**src/rtl/leb128_stream_unpack.sv**
```systemverilog
// ---------------------------------------------------------------------------
// leb128_stream_unpack
//
// Streaming LEB128 decoder. Encoded bytes arrive over a valid/ready handshake
// and are collected one value at a time into a byte window (first byte in the
// MSBs). Once a terminator byte (bit7 = 0) or MAXB bytes have been taken, the
// decoded value is held on an output valid/ready handshake until accepted.
// Fill and emit never overlap.
//
// Parameters:
//   N      : decoded value width, 32 or 64. MAXB = ceil(N/7) bytes.
//   SIGNED : 1 = sign-extended result, 0 = zero-extended result.
//
// Ports:
//   clk       : clock, all state changes on the rising edge.
//   rstn      : synchronous active-low reset.
//   in_data   : encoded byte.
//   in_valid  : in_data is valid.
//   in_ready  : block accepts in_data this cycle.
//   out_data  : decoded value (0 when out_valid = 0 or on error).
//   out_len   : number of bytes consumed, 1..MAXB.
//   out_err   : overlong encoding, no terminator within MAXB bytes.
//   out_valid : out_data/out_len/out_err are valid.
//   out_ready : consumer accepts the output.
//
// Also contains the window decoders unpack_unsigned / unpack_signed and
// their shared core leb128_window_decode.
// ---------------------------------------------------------------------------

// Shared core: finds the first terminator in the window and returns the
// concatenated 7-bit payload groups up to and including it (zeros above).
// With no terminator the whole window is used and len = MAXB.
module leb128_window_decode #(
    parameter int MAXB = 10
) (
    input  logic [8*MAXB-1:0] window,
    output logic [7*MAXB-1:0] raw,
    output logic [3:0]        len
);
    localparam int W = 7 * MAXB;

    logic [W-1:0]    payload;
    logic [MAXB-1:0] term;
    int              nbytes;

    generate
        for (genvar gi = 0; gi < MAXB; gi++) begin : g_byte
            assign payload[7*gi +: 7] = window[8*MAXB-2-8*gi -: 7];
            assign term[gi]           = ~window[8*MAXB-1-8*gi];
        end
    endgenerate

    always_comb begin
        nbytes = MAXB;
        // Scan from the top so the lowest-numbered terminator wins.
        for (int i = MAXB - 1; i >= 0; i--) begin
            if (term[i]) begin
                nbytes = i + 1;
            end
        end
        raw = '0;
        for (int j = 0; j < W; j++) begin
            if (j < 7 * nbytes) begin
                raw[j] = payload[j];
            end
        end
        len = 4'(nbytes);
    end
endmodule

// Zero-extended decode; payload bits above N are dropped.
module unpack_unsigned #(
    parameter int N = 64
) (
    input  logic [8*((N+6)/7)-1:0] window,
    output logic [N-1:0]           value,
    output logic [3:0]             len
);
    localparam int MAXB = (N + 6) / 7;
    localparam int W    = 7 * MAXB;

    logic [W-1:0] raw;
    logic         unused_hi;

    leb128_window_decode #(.MAXB(MAXB)) u_core (
        .window (window),
        .raw    (raw),
        .len    (len)
    );

    assign value     = raw[N-1:0];
    assign unused_hi = ^raw[W-1:N];
endmodule

// Sign-extended decode: bit 6 of the terminating byte is the sign.
module unpack_signed #(
    parameter int N = 64
) (
    input  logic [8*((N+6)/7)-1:0] window,
    output logic [N-1:0]           value,
    output logic [3:0]             len
);
    localparam int MAXB = (N + 6) / 7;
    localparam int W    = 7 * MAXB;

    logic [W-1:0] raw;
    logic         sign;
    logic         unused_hi;

    leb128_window_decode #(.MAXB(MAXB)) u_core (
        .window (window),
        .raw    (raw),
        .len    (len)
    );

    always_comb begin
        sign = 1'b0;
        for (int i = 0; i < MAXB; i++) begin
            if (int'(len) == i + 1) begin
                sign = raw[7*i+6];
            end
        end
        value = '0;
        for (int j = 0; j < N; j++) begin
            value[j] = (j < 7 * int'(len)) ? raw[j] : sign;
        end
    end

    assign unused_hi = ^raw[W-1:N];
endmodule

module leb128_stream_unpack #(
    parameter int N      = 64,
    parameter bit SIGNED = 1
) (
    input  logic         clk,
    input  logic         rstn,
    input  logic [7:0]   in_data,
    input  logic         in_valid,
    output logic         in_ready,
    output logic [N-1:0] out_data,
    output logic [3:0]   out_len,
    output logic         out_err,
    output logic         out_valid,
    input  logic         out_ready
);
    localparam int MAXB = (N + 6) / 7;

    typedef enum logic {
        FILL = 1'b0,
        EMIT = 1'b1
    } state_t;

    state_t              state_reg, state_next;
    logic [3:0]          cnt_reg;
    logic [8*MAXB-1:0]   window_reg;
    logic                err_reg;
    // Holds in_ready low until the first edge with rstn released.
    logic                run_reg;

    logic [N-1:0]        dec_value;
    logic [3:0]          dec_len;
    logic                accept;
    logic                last_byte;

    generate
        if (SIGNED) begin : g_signed
            unpack_signed #(.N(N)) u_dec (
                .window (window_reg),
                .value  (dec_value),
                .len    (dec_len)
            );
        end else begin : g_unsigned
            unpack_unsigned #(.N(N)) u_dec (
                .window (window_reg),
                .value  (dec_value),
                .len    (dec_len)
            );
        end
    endgenerate

    assign in_ready  = rstn && run_reg && (state_reg == FILL);
    assign accept    = in_valid && in_ready;
    assign last_byte = (cnt_reg == 4'(MAXB - 1));

    always_comb begin
        state_next = state_reg;
        case (state_reg)
            FILL: begin
                if (accept && (!in_data[7] || last_byte)) begin
                    state_next = EMIT;
                end
            end
            EMIT: begin
                if (out_ready) begin
                    state_next = FILL;
                end
            end
            default: state_next = FILL;
        endcase
    end

    always_ff @(posedge clk) begin
        if (!rstn) begin
            state_reg  <= FILL;
            cnt_reg    <= 4'd0;
            window_reg <= '0;
            err_reg    <= 1'b0;
            run_reg    <= 1'b0;
        end else begin
            run_reg   <= 1'b1;
            state_reg <= state_next;
            if (accept) begin
                for (int i = 0; i < MAXB; i++) begin
                    if (cnt_reg == 4'(i)) begin
                        window_reg[8*MAXB-1-8*i -: 8] <= in_data;
                    end
                end
                cnt_reg <= cnt_reg + 4'd1;
                // Error only if the MAXB-th byte still has its continuation bit.
                err_reg <= in_data[7] && last_byte;
            end else if ((state_reg == EMIT) && out_ready) begin
                window_reg <= '0;
                cnt_reg    <= 4'd0;
                err_reg    <= 1'b0;
            end
        end
    end

    assign out_valid = (state_reg == EMIT);
    assign out_err   = out_valid && err_reg;
    assign out_data  = (out_valid && !err_reg) ? dec_value : '0;
    assign out_len   = !out_valid ? 4'd0 : (err_reg ? 4'(MAXB) : dec_len);
endmodule

```
**config.mk**
```make
export PLATFORM = ihp-sg13g2
export DESIGN_NAME = leb128_stream_unpack
export DESIGN_NICKNAME = d
export VERILOG_FILES = /design/src/rtl/leb128_stream_unpack.sv
export SDC_FILE = /design/constraint.sdc
export NUM_CORES = 1
export LEC_CHECK = 0
export ABC_CLOCK_PERIOD_IN_PS = 1700
export BUFFER_PORTS_ARGS = -buffer_cell sg13g2_buf_2
export CAP_MARGIN = 20
export CORE_ASPECT_RATIO = 0.6
export CORE_MARGIN = 20
export CORE_UTILIZATION = 29
export DETAILED_ROUTE_END_ITERATION = 7
export GPL_ROUTABILITY_DRIVEN = 1
export HOLD_SLACK_MARGIN = 0.12
export PLACE_DENSITY_LB_ADDON = 0.12
export RECOVER_POWER = 25
export SLEW_MARGIN = 10
export SYNTH_ARGS = -nofsm -noshare
export SYNTH_HDL_FRONTEND = slang
export SYNTH_SLANG_ARGS = --single-unit
export TNS_END_PERCENT = 30
```
**constraint.sdc**
```tcl
create_clock -name clk -period 1.7 [get_ports clk]
set_input_delay 0.425 -clock clk [delete_from_list [all_inputs] [get_ports clk]]
set_output_delay 0.425 -clock clk [all_outputs]
set_load 0.005 [all_outputs]
```
## Word-level counts from Yosys, hierarchy flattened

Index checks and enable logic that the tools add are counted.

| word-level totals | value |
|---|---|
| bits of input ports | 12 |
| logic and storage cells | 370 |
| register bits | 86 |

| cells by class | value |
|---|---|
| muxes and demuxes | 171 |
| $add $sub $neg | 1 |
| reduce and logical (&&, ||, !) cells | 23 |
| magnitude comparators | 129 |
| multipliers | 2 |
| bitwise gates (word level) | 1 |
| equal/unequal tests | 29 |

Operator list:

| operator | number |
|---|---|
| $lt 7x32->1 const A | 64 |
| $lt 6x32->1 const A | 32 |
| $lt 5x32->1 const A | 16 |
| $lt 4x32->1 const A | 8 |
| $mux 32 | 8 |
| $mux 80 | 2 |
| $mux 1 | 144 |
| $lt 3x32->1 const A | 4 |
| $mux 8 | 10 |
| $lt 1x32->1 const A | 2 |
| $lt 2x32->1 const A | 2 |
| $mux 64 | 1 |
| $eq 4x4->1 const B | 9 |
| $lt 8x32->1 const A | 1 |
| $mul 4x32->32 const A | 1 |
| $eq 4x3->1 const B | 6 |
| $ne 2x1->1 const B | 10 |
| $reduce_and 2->1 | 10 |
| $mux 4 | 4 |
| $eq 4x2->1 const B | 3 |
| $logic_and 1x1->1 | 8 |
| $mul 3x4->7 const A | 1 |
| $add 4x1->4 const B | 1 |
| $eq 4x1->1 const B | 1 |
| 7 further kinds | 8 |

## Longest topological paths before layout

Gate-level depths: netlist (run 1).

| logic depth | value |
|---|---|
| word-level depth | 24 |
| mapped depth | 11 |

## By module

Synthesis (run 1) repeated with hierarchy kept, for this count alone.

| unflattened totals | value |
|---|---|
| cells, all modules | 722 |
| area, all modules | 10421.8 µm² |

By module, submodules not included:

| module | cells each | instances | area each (µm²) | seq. area each (µm²) |
|---|---|---|---|---|
| leb128_stream_unpack | 464 | 1 | 7856.2 | 4262.0 |
| unpack_signed | 149 | 1 | 1580.3 | 0.0 |
| leb128_window_decode | 109 | 1 | 985.2 | 0.0 |

## Worst setup path before layout (run 1)

Ideal clock, no wire load.

| timing path | value |
|---|---|
| kind | register to output |
| start | reg window_reg[79] |
| end | out out_data[56] |
| required time | 1275 ps |
| path slack | 82 ps |
| arrival | 1193 ps |
| cell stages (with the launch flop) | 12 |
| path through | dfrbpq_1 -> buf_2 -> and2_1 -> buf_2 -> and4_1 -> buf_2 -> a21oi_1 -> nor2b_1 -> buf_2 -> a21o_1 -> buf_2 -> a21oi_1 |

| on the way | value |
|---|---|
| longest elaborated chain between the ends | 16 |
| elaborated cells on any way between the ends | 48 |

Ends and longest elaborated chain:

| element | line | RTL |
|---|---|---|
| from (decl) | 156 | `logic [8*MAXB-1:0] window_reg;` |
| from (signal, indexed assignment) | 216 | `window_reg[8*MAXB-1-8*i -: 8] <= in_data;` |
| $mux 32 (*) | 57 | `if (term[i]) begin` |
| $mul 4x32->32 | 63 | `if (j < 7 * nbytes) begin` |
| $lt 4x32->1 | 63 |  |
| $mux 1 | 63 |  |
| $mux 1 (10 in a row) | 119 | `if (int'(len) == i + 1) begin` |
| $mux 1 (*) | 125 | `value[j] = (j < 7 * int'(len)) ? raw[j] : sign;` |
| $mux 64 (*) | 232 | `assign out_data = (out_valid && !err_reg) ? dec_value : '0;` |
| to (decl) | 141 | `output logic [N-1:0] out_data,` |

Every way passes the cells marked *; elsewhere a longest branch is shown, timed or not.

## Final worst setup path (run 1)

| timing path | value |
|---|---|
| start | reg window_reg[55] |
| end | out out_data[56] |

| on the way | value |
|---|---|
| longest elaborated chain between the ends | 19 |
| elaborated cells on any way between the ends | 51 |

Ends and longest elaborated chain:

| element | line |
|---|---|
| $mux 32 (*) (4 in a row) | 57 |
| $mul 4x32->32 | 63 |
| $lt 4x32->1 | 63 |
| $mux 1 | 63 |
| $mux 1 (10 in a row) | 119 |
| $mux 1 (*) | 125 |
| $mux 64 (*) | 232 |

Marks and branches as above.

==> summary.md, run 1 <==
| Metric | Value |
|---|---|
| Worst EP required | 1.27 ns |
| Clock transition at path regs | 0.03 ns |
| Sequential share of power | 54.0% |
| Cell variety after synth | 27 |
| Max-Slew Margin vs Limit | 87.8% |
| Crit path time final | 1.83 ns |
| Hold_sp | rstn |
| Cell Pwr Density | 424 nW/um^2 |
| Worst R2R Start | out_valid$_SDFF_PN0_ |
| Clock power frac | 42.6% |
| Largest register FFs | 73 |
| Area fraction in compound gates after synthesis | 17.8% |
| Grt ovf | 0 |
| Share of layout cells above drive strength 1 | 21.8% |
| Final Max Tran Viols | 0 |
| Avg Inst Size Synth | 13.7 um^2 |
| Synth Register Bits | 80 |
| RSZ-0062 raised after global routing | true |
| Wire per inst | 27.7 um |
| Post-Route WL | 23.0 mm |
| Number of global-route vias before repair | 4942 |
| Largest family of logic cells by synthesized area | simple AND/OR/NAND/NOR gates |
| Post-synth top cells | a21oi_1, nand2_1, dfrbpq_1, nand3_1, buf_1 |
| Number of port buffers | 82 |
| Highest clock rate | 547 MHz |
| Die Span X | 262 um |
| Number of inserted diodes | 0 |
| First-pass GRT wire length | 35.0 mm |
| Initial antenna violation count | 0 |
| Sw power | 742 uW |
| Synth Instances | 626 |
| Initial DRC count | 223 |
| Ys flop type | dfrbpq_1 |
| CTS Sinks | 80 |
| Die area | 45500 um^2 |
| CTS tree | done |
| TritonRoute pass-1 iters | 4 |
| Mapped cell area | 8590 um^2 |
| Failing checks | max-fanout violations, negative setup slack |
| Layout Nets | 843 |
| Nature of the critical path startpoint | flop |
| Largest net degree at the start of global routing | 17 |
| Period Utilization, post-route | 108% |
| Switching Fraction | 15.6% |
| Post-DP HPWL | 18.1 mm |
| # setup viols final | 30 |
| Worst setup path start | window_reg[55]$_SDFFE_PN0P_ |
| Tap cells | 0 |
| H-tree depth | 4 |
| Worst Tran Pin Value | 0.305 ns |
| Top Ports | 83 |
| Drt via density | 5.62 |
| Clock skew | 0.00371 ns |
| Clock latency at the later pin of the worst-skew pair | 0.29 ns |
| Logic gate share of total power | 3.4% |
| Worst IR Drop VDD | 24.1 mV |
| Worst EP arrival | 1.40 ns |
| Pint | 4010 uW |
| Setup TNS | -2.80 ns |
| CTS Hold Buffers Added | 0 |
| Mux contribution to synthesized area | 0.211% |
| Synth warn | 1 |
| Total CTS buffers | 17 |
| DRC errors left | 0 |
| Rows | 34 |
| Number of max-cap violations | 0 |
| Final WS setup | -0.128 ns |
| Hold crit path type | input pin to flop |
| Crit path capture type | primary output |
| Syn-to-layout area delta | 30.5% |
| Placeable Area | 28500 um^2 |
| Largest cells by area after synthesis | dfrbpq_1, a21oi_1, nand2_1 |
| Chip Height | 173 um |
| Post-synthesis simple-gate area fraction | 29.2% |
| Place WS | -0.0469 ns |
| Max-fanout violation count | 1 |
| Gp weighted congestion | 0.508 |
| Most frequent cell after synthesis | a21oi_1 |
| Layout fillers | 1852 |
| Leak pwr | 1.13 uW |
| Clock buffer depth | 2 |
| XOR/XNOR Fraction of Synth Area | 0.169% |
| Vias | 4660 |
| Area leader, netlist | dfrbpq_1 |
| Antenna Nets Post-Route | 0 |
| Root Buffer | buf_8 |
| Register area share after synthesis | 45.6% |
| Max FO, Critical Path | 8 |
| Final hold vios | 0 |
| Outcome | finished with violations |
| Setup CP Type | flop to primary output |
| Share of the synthesized area in the top cell type | 45.6% |
| Total Routing Usage GR | 6.72% |
| Initial Util | 30.2% |
timing repair:
item / CTS / global route
hold endpoints to repair: 0 / 0
resized for setup: 42 / 40
setup endpoints to repair: 56 / 59
setup buffers: 12 / 9
pin swaps: 9 / 16
final timing paths:
path | slack, ns | depth (start not counted) | end
max reg2reg | 0.24 | 7 | window_reg[67]$_SDFFE_PN0P_
min reg2reg | 0.29 | 2 | window_reg[16]$_SDFFE_PN0P_
min | 0.25 | 1 | run_reg$_DFF_P_
max | -0.13 | 7 | out_data[56]
logic make-up (layout without fill, tap and decap cells):
group                     Yosys count  count (layout)
xor gates and xnor gates            1               1
and+or+nand+nor                   299             299
muxes                               1               1
AOI/OAI and AO/OA                 165             165
other                               1              80
DFF                                80              80
buffers and inverters              79             203
power groups by stage:
stage	Clock, uW	Sequential (uW)	Combinational [uW]
floorplan	0	2590	88.0
global placement	0	2590	148
detailed placement	0	2590	150
CTS	2060	2570	156
global route	2130	2570	186
finish	2020	2570	163
per-layer routing:
metal | share of wire, % | vias up | global-route usage (%) | wire [um]
Metal3 | 49 | 38 | 12.1 | 11300
Metal2 | 50 | 2124 | 15.1 | 11500
Metal4 | 1.1 | 2 | 0 | 250
Metal5 | 0.0087 | - | 0 | 2
Metal1 | - | 2496 | - | -
cells in the final DEF (no fill, tap or decap), types with 19 or more instances in the layout:
cell type / count
a21oi_1: 112
a21oi_2: 23
and2_1: 27
buf_1: 64
buf_2: 95
dfrbpq_1: 73
nand2_1: 120
nand3_1: 80
nor2_1: 19
tiehi: 80
final cells by class:
| class | count | area, um^2 | share of cell area [%] |
|---|---|---|---|
| inverter | 12 | 65.3 | 0.582 |
| timing repair buffer | 174 | 1650 | 14.7 |
| clock buffer | 17 | 749 | 6.68 |
| sequential | 80 | 3930 | 35.1 |
| multi-input combinational | 466 | 4240 | 37.8 |
| tie | 80 | 581 | 5.18 |
per-stage QoR:
step | total power [uW] | instance area [um^2] | std cells | hold WS (ns) | utilization, %
after floorplan | 2670 | 9170 | 705 | 0.273 | -
after global placement | 2740 | 9950 | 793 | 0.290 | 34.9
after detailed placement | 2740 | 9950 | 793 | 0.290 | 34.9
after CTS | 4780 | 10900 | 821 | 0.223 | 38.4
after global routing | 4890 | 11200 | 829 | 0.237 | 39.4
final | 4760 | 11200 | 829 | 0.253 | 39.4
critical path: stages (launching register included):
cell	delay (ns)
dfrbpq_2	0.22
nand4_1	0.17
nor3_2	0.15
a21oi_1	0.06
nor2b_2	0.11
a21o_2	0.22
a21oi_2	0.09
buf_2	0.09
(Power assumes the default switching activity.)
==> run 2: changes to the inputs <==
ABC_CLOCK_PERIOD_IN_PS = 1850   (was 1700)
SYNTH_HIERARCHICAL = 1   (was not set)
clock period = 1.85 ns   (was 1.7 ns; I/O delays follow)
==> summary.md, run 2 <==
| Metric | Value |
|---|---|
| Hold_sp | window_reg[61]$_SDFFE_PN0P_ |
| Tap cells | 0 (unchanged) |
| Outcome | finished with violations |
| Worst R2R Start | cnt_reg[0]$_SDFFE_PN0P_ |
| Nature of the critical path startpoint | flop |
| Synth Instances | 689 (+10%) |
| Initial antenna violation count | 0 (unchanged) |
| Crit path time final | 2.20 ns |
| CTS tree | done |
| Pwr Total | 4580 uW (-3.8%) |
| Worst Hold End | window_reg[61]$_SDFFE_PN0P_ |
| Period Utilization, post-route | 119% |
| Max-Slew Margin vs Limit | 84.9% (-2.9 points) |
| Initial Util | 29.7% (-0.46 points) |
| CP peak stage delay | 0.21 ns (about the same) |
| Number of port buffers | 82 (unchanged) |
| CTS Sinks | 80 (unchanged) |
| Avg Inst Size Synth | 14.3 um^2 (+4.3%) |
| Antenna Nets Post-Route | 0 (unchanged) |
| Synth warn | 5 (+4) |
| Placeable Area | 33200 um^2 (+17%) |
| Layout Nets | 969 (+15%) |
| Final WS setup | -0.355 ns (-0.226 ns) |
| Worst setup path start | window_reg[15]$_SDFFE_PN0P_ |
| Worst EP arrival | 1.74 ns (+0.34 ns) |
| Critical-path top delay cell | nand3b_1 |
| Highest clock rate | 454 MHz |
| DRC errors left | 0 (unchanged) |
| Wire per inst | 25.0 um (-10%) |
| Metal3 Track Usage GR | 12.2% (+0.13 points) |
| RSZ-0062 raised after global routing | true |
| Worst IR Drop VDD | 8.04 mV (-67%) |
| Leak pwr | 1.34 uW (+19%) |
| Post-DP HPWL | 19.5 mm (+7.9%) |
| Crit path capture type | primary output |
| Die Span X | 278 um (+6.1%) |
| R2R setup slack | 0.36 ns (+0.12 ns) |
| GR Util Metal4 | 0% (unchanged) |
| Clock skew | 0.00579 ns (+0.00208 ns) |
| Chip Height | 183 um (+5.5%) |
| Number of global-route vias before repair | 5502 (+11%) |
| Post-Route WL | 24.2 mm (+5.2%) |
| Number of max-cap violations | 0 (unchanged) |
| Hold crit path type | flop to flop |
| Largest register FFs | 73 (unchanged) |
| H-tree depth | 4 (unchanged) |
| # setup viols final | 64 (+110%) |
| Share of layout cells above drive strength 1 | 19.1% (-2.7 points) |
| Cell Pwr Density | 358 nW/um^2 (-15%) |
| Setup CP Type | flop to primary output |
| Layout fillers | 2193 (+18%) |
| Clock transition at path regs | 0.03 ns (about the same) |
| Register-to-Register Path Depth | 7 (unchanged) |
| Worst Tran Pin Value | 0.379 ns (+0.0732 ns) |
| Rows | 37 (+8.8%) |
| Max FO, Critical Path | 6 (-2) |
| Number of inserted diodes | 0 (unchanged) |
| Failing checks | max-fanout violations, negative setup slack |
| TritonRoute pass-1 iters | 4 (unchanged) |
| Final Max Tran Viols | 0 (unchanged) |
| Gp weighted congestion | 0.495 (-2.5%) |
| Clock latency at the later pin of the worst-skew pair | 0.30 ns (about the same) |
| Grt ovf | 0 (unchanged) |
| Hold depth | 2 (+1) |
| Worst reg2reg path endpoint | window_reg[64]$_SDFFE_PN0P_ |
| Top Ports | 83 (unchanged) |
| Drt via density | 5.27 (-6.3%) |
| Largest net degree at the start of global routing | 17 (unchanged) |
| GR Layer Usage Metal2 | 13.4% (-1.6 points) |
| Total Routing Usage GR | 6.39% (-0.33 points) |
| Most frequent cells in the layout | and2_1, buf_1, buf_2 |
| Most common cell after layout, fill and taps aside | and2_1 |
| Mapped cell area | 9870 um^2 (+15%) |
| First-pass GRT wire length | 37.1 mm (+6.2%) |
| Worst-path cell chain | nand2b_1 -> a21oi_2 -> a21oi_2 -> nand2_2 -> buf_1 -> nand3b_1 -> buf_1 -> a21oi_2 -> nor3_2 -> nand3b_1 -> and2_1 -> buf_2 |
| Final hold vios | 0 (unchanged) |
| Worst EP required | 1.39 ns (+0.12 ns) |
| Initial DRC count | 155 (-30%) |
| CP dominant cell by count | a21oi_2 |
| Gr busiest metal | Metal2 |
| Setup TNS | -16.15 ns (-13.35 ns) |
| Total CTS buffers | 17 (unchanged) |
| Vias | 5106 (+9.6%) |
| Die area | 50900 um^2 (+12%) |
| Max-fanout violation count | 1 (unchanged) |
| Syn-to-layout area delta | 29.5% |
| Clock buffer depth | 2 (unchanged) |
| Root Buffer | buf_8 |
## run 2: worst max-delay path: cells and delay by family, from the launching register on
| family | cells | cell delay [ns] |
|---|---|---|
| buffers and inverters | 3 | 0.27 |
| AOI/OAI and AO/OA | 3 | 0.25 |
| and+or+nand+nor | 6 | 0.73 |
| DFF | 1 | 0.19 |
## run 2: cell type report
class	instances	area [um^2]	share of cell area, %
clock buffer	31	851	6.66
timing repair buffer	234	2110	16.5
inverter	15	83.5	0.653
tie	80	581	4.55
multi-input combinational	529	5210	40.8
sequential	80	3930	30.8
## run 2: how the worst max path moves through the flow
| stage | endpoint | depth (start not counted) | slack, ns |
|---|---|---|---|
| 5_1_grt | out_data[35] | 12 | -0.51 |
| 6_report | out_data[62] | 12 | -0.35 |
| 3_3_place_gp | out_data[62] | 10 | -0.12 |
| 4_1_cts | out_data[62] | 10 | -0.34 |
| 3_5_place_dp | out_data[41] | 12 | -0.10 |
| 2_1_floorplan | out_data[63] | 12 | 0.02 |
## run 2: metal layers
metal	wire, um	share of wire, %
Metal3	12300	51
Metal5	0	0
Metal4	270	1.1
Metal2	11600	48
## run 2: power by group
part	switching, uW	internal (uW)
sequential	6.03	2360
clock	603	1380
combinational	143	84.3
## run 2: stage by stage
stage / hold WS (ns) / cells / setup WS, ns / util, % / area, um^2
2_1_floorplan: 0.266 / 768 / 0.0186 / - / 10500
3_3_place_gp: 0.278 / 917 / -0.120 / 34.9 / 11600
3_5_place_dp: 0.281 / 917 / -0.101 / 34.9 / 11600
4_1_cts: 0.269 / 966 / -0.336 / 38.2 / 12700
5_1_grt: 0.293 / 969 / -0.510 / 38.4 / 12800
6_report: 0.290 / 969 / -0.355 / 38.4 / 12800
## run 2: what timing repair did
item	in CTS	in global routing
pin swaps	15	5
hold buffers	0	0
setup buffers	18	3
setup endpoints to repair	67	68
gates resized for setup	35	20
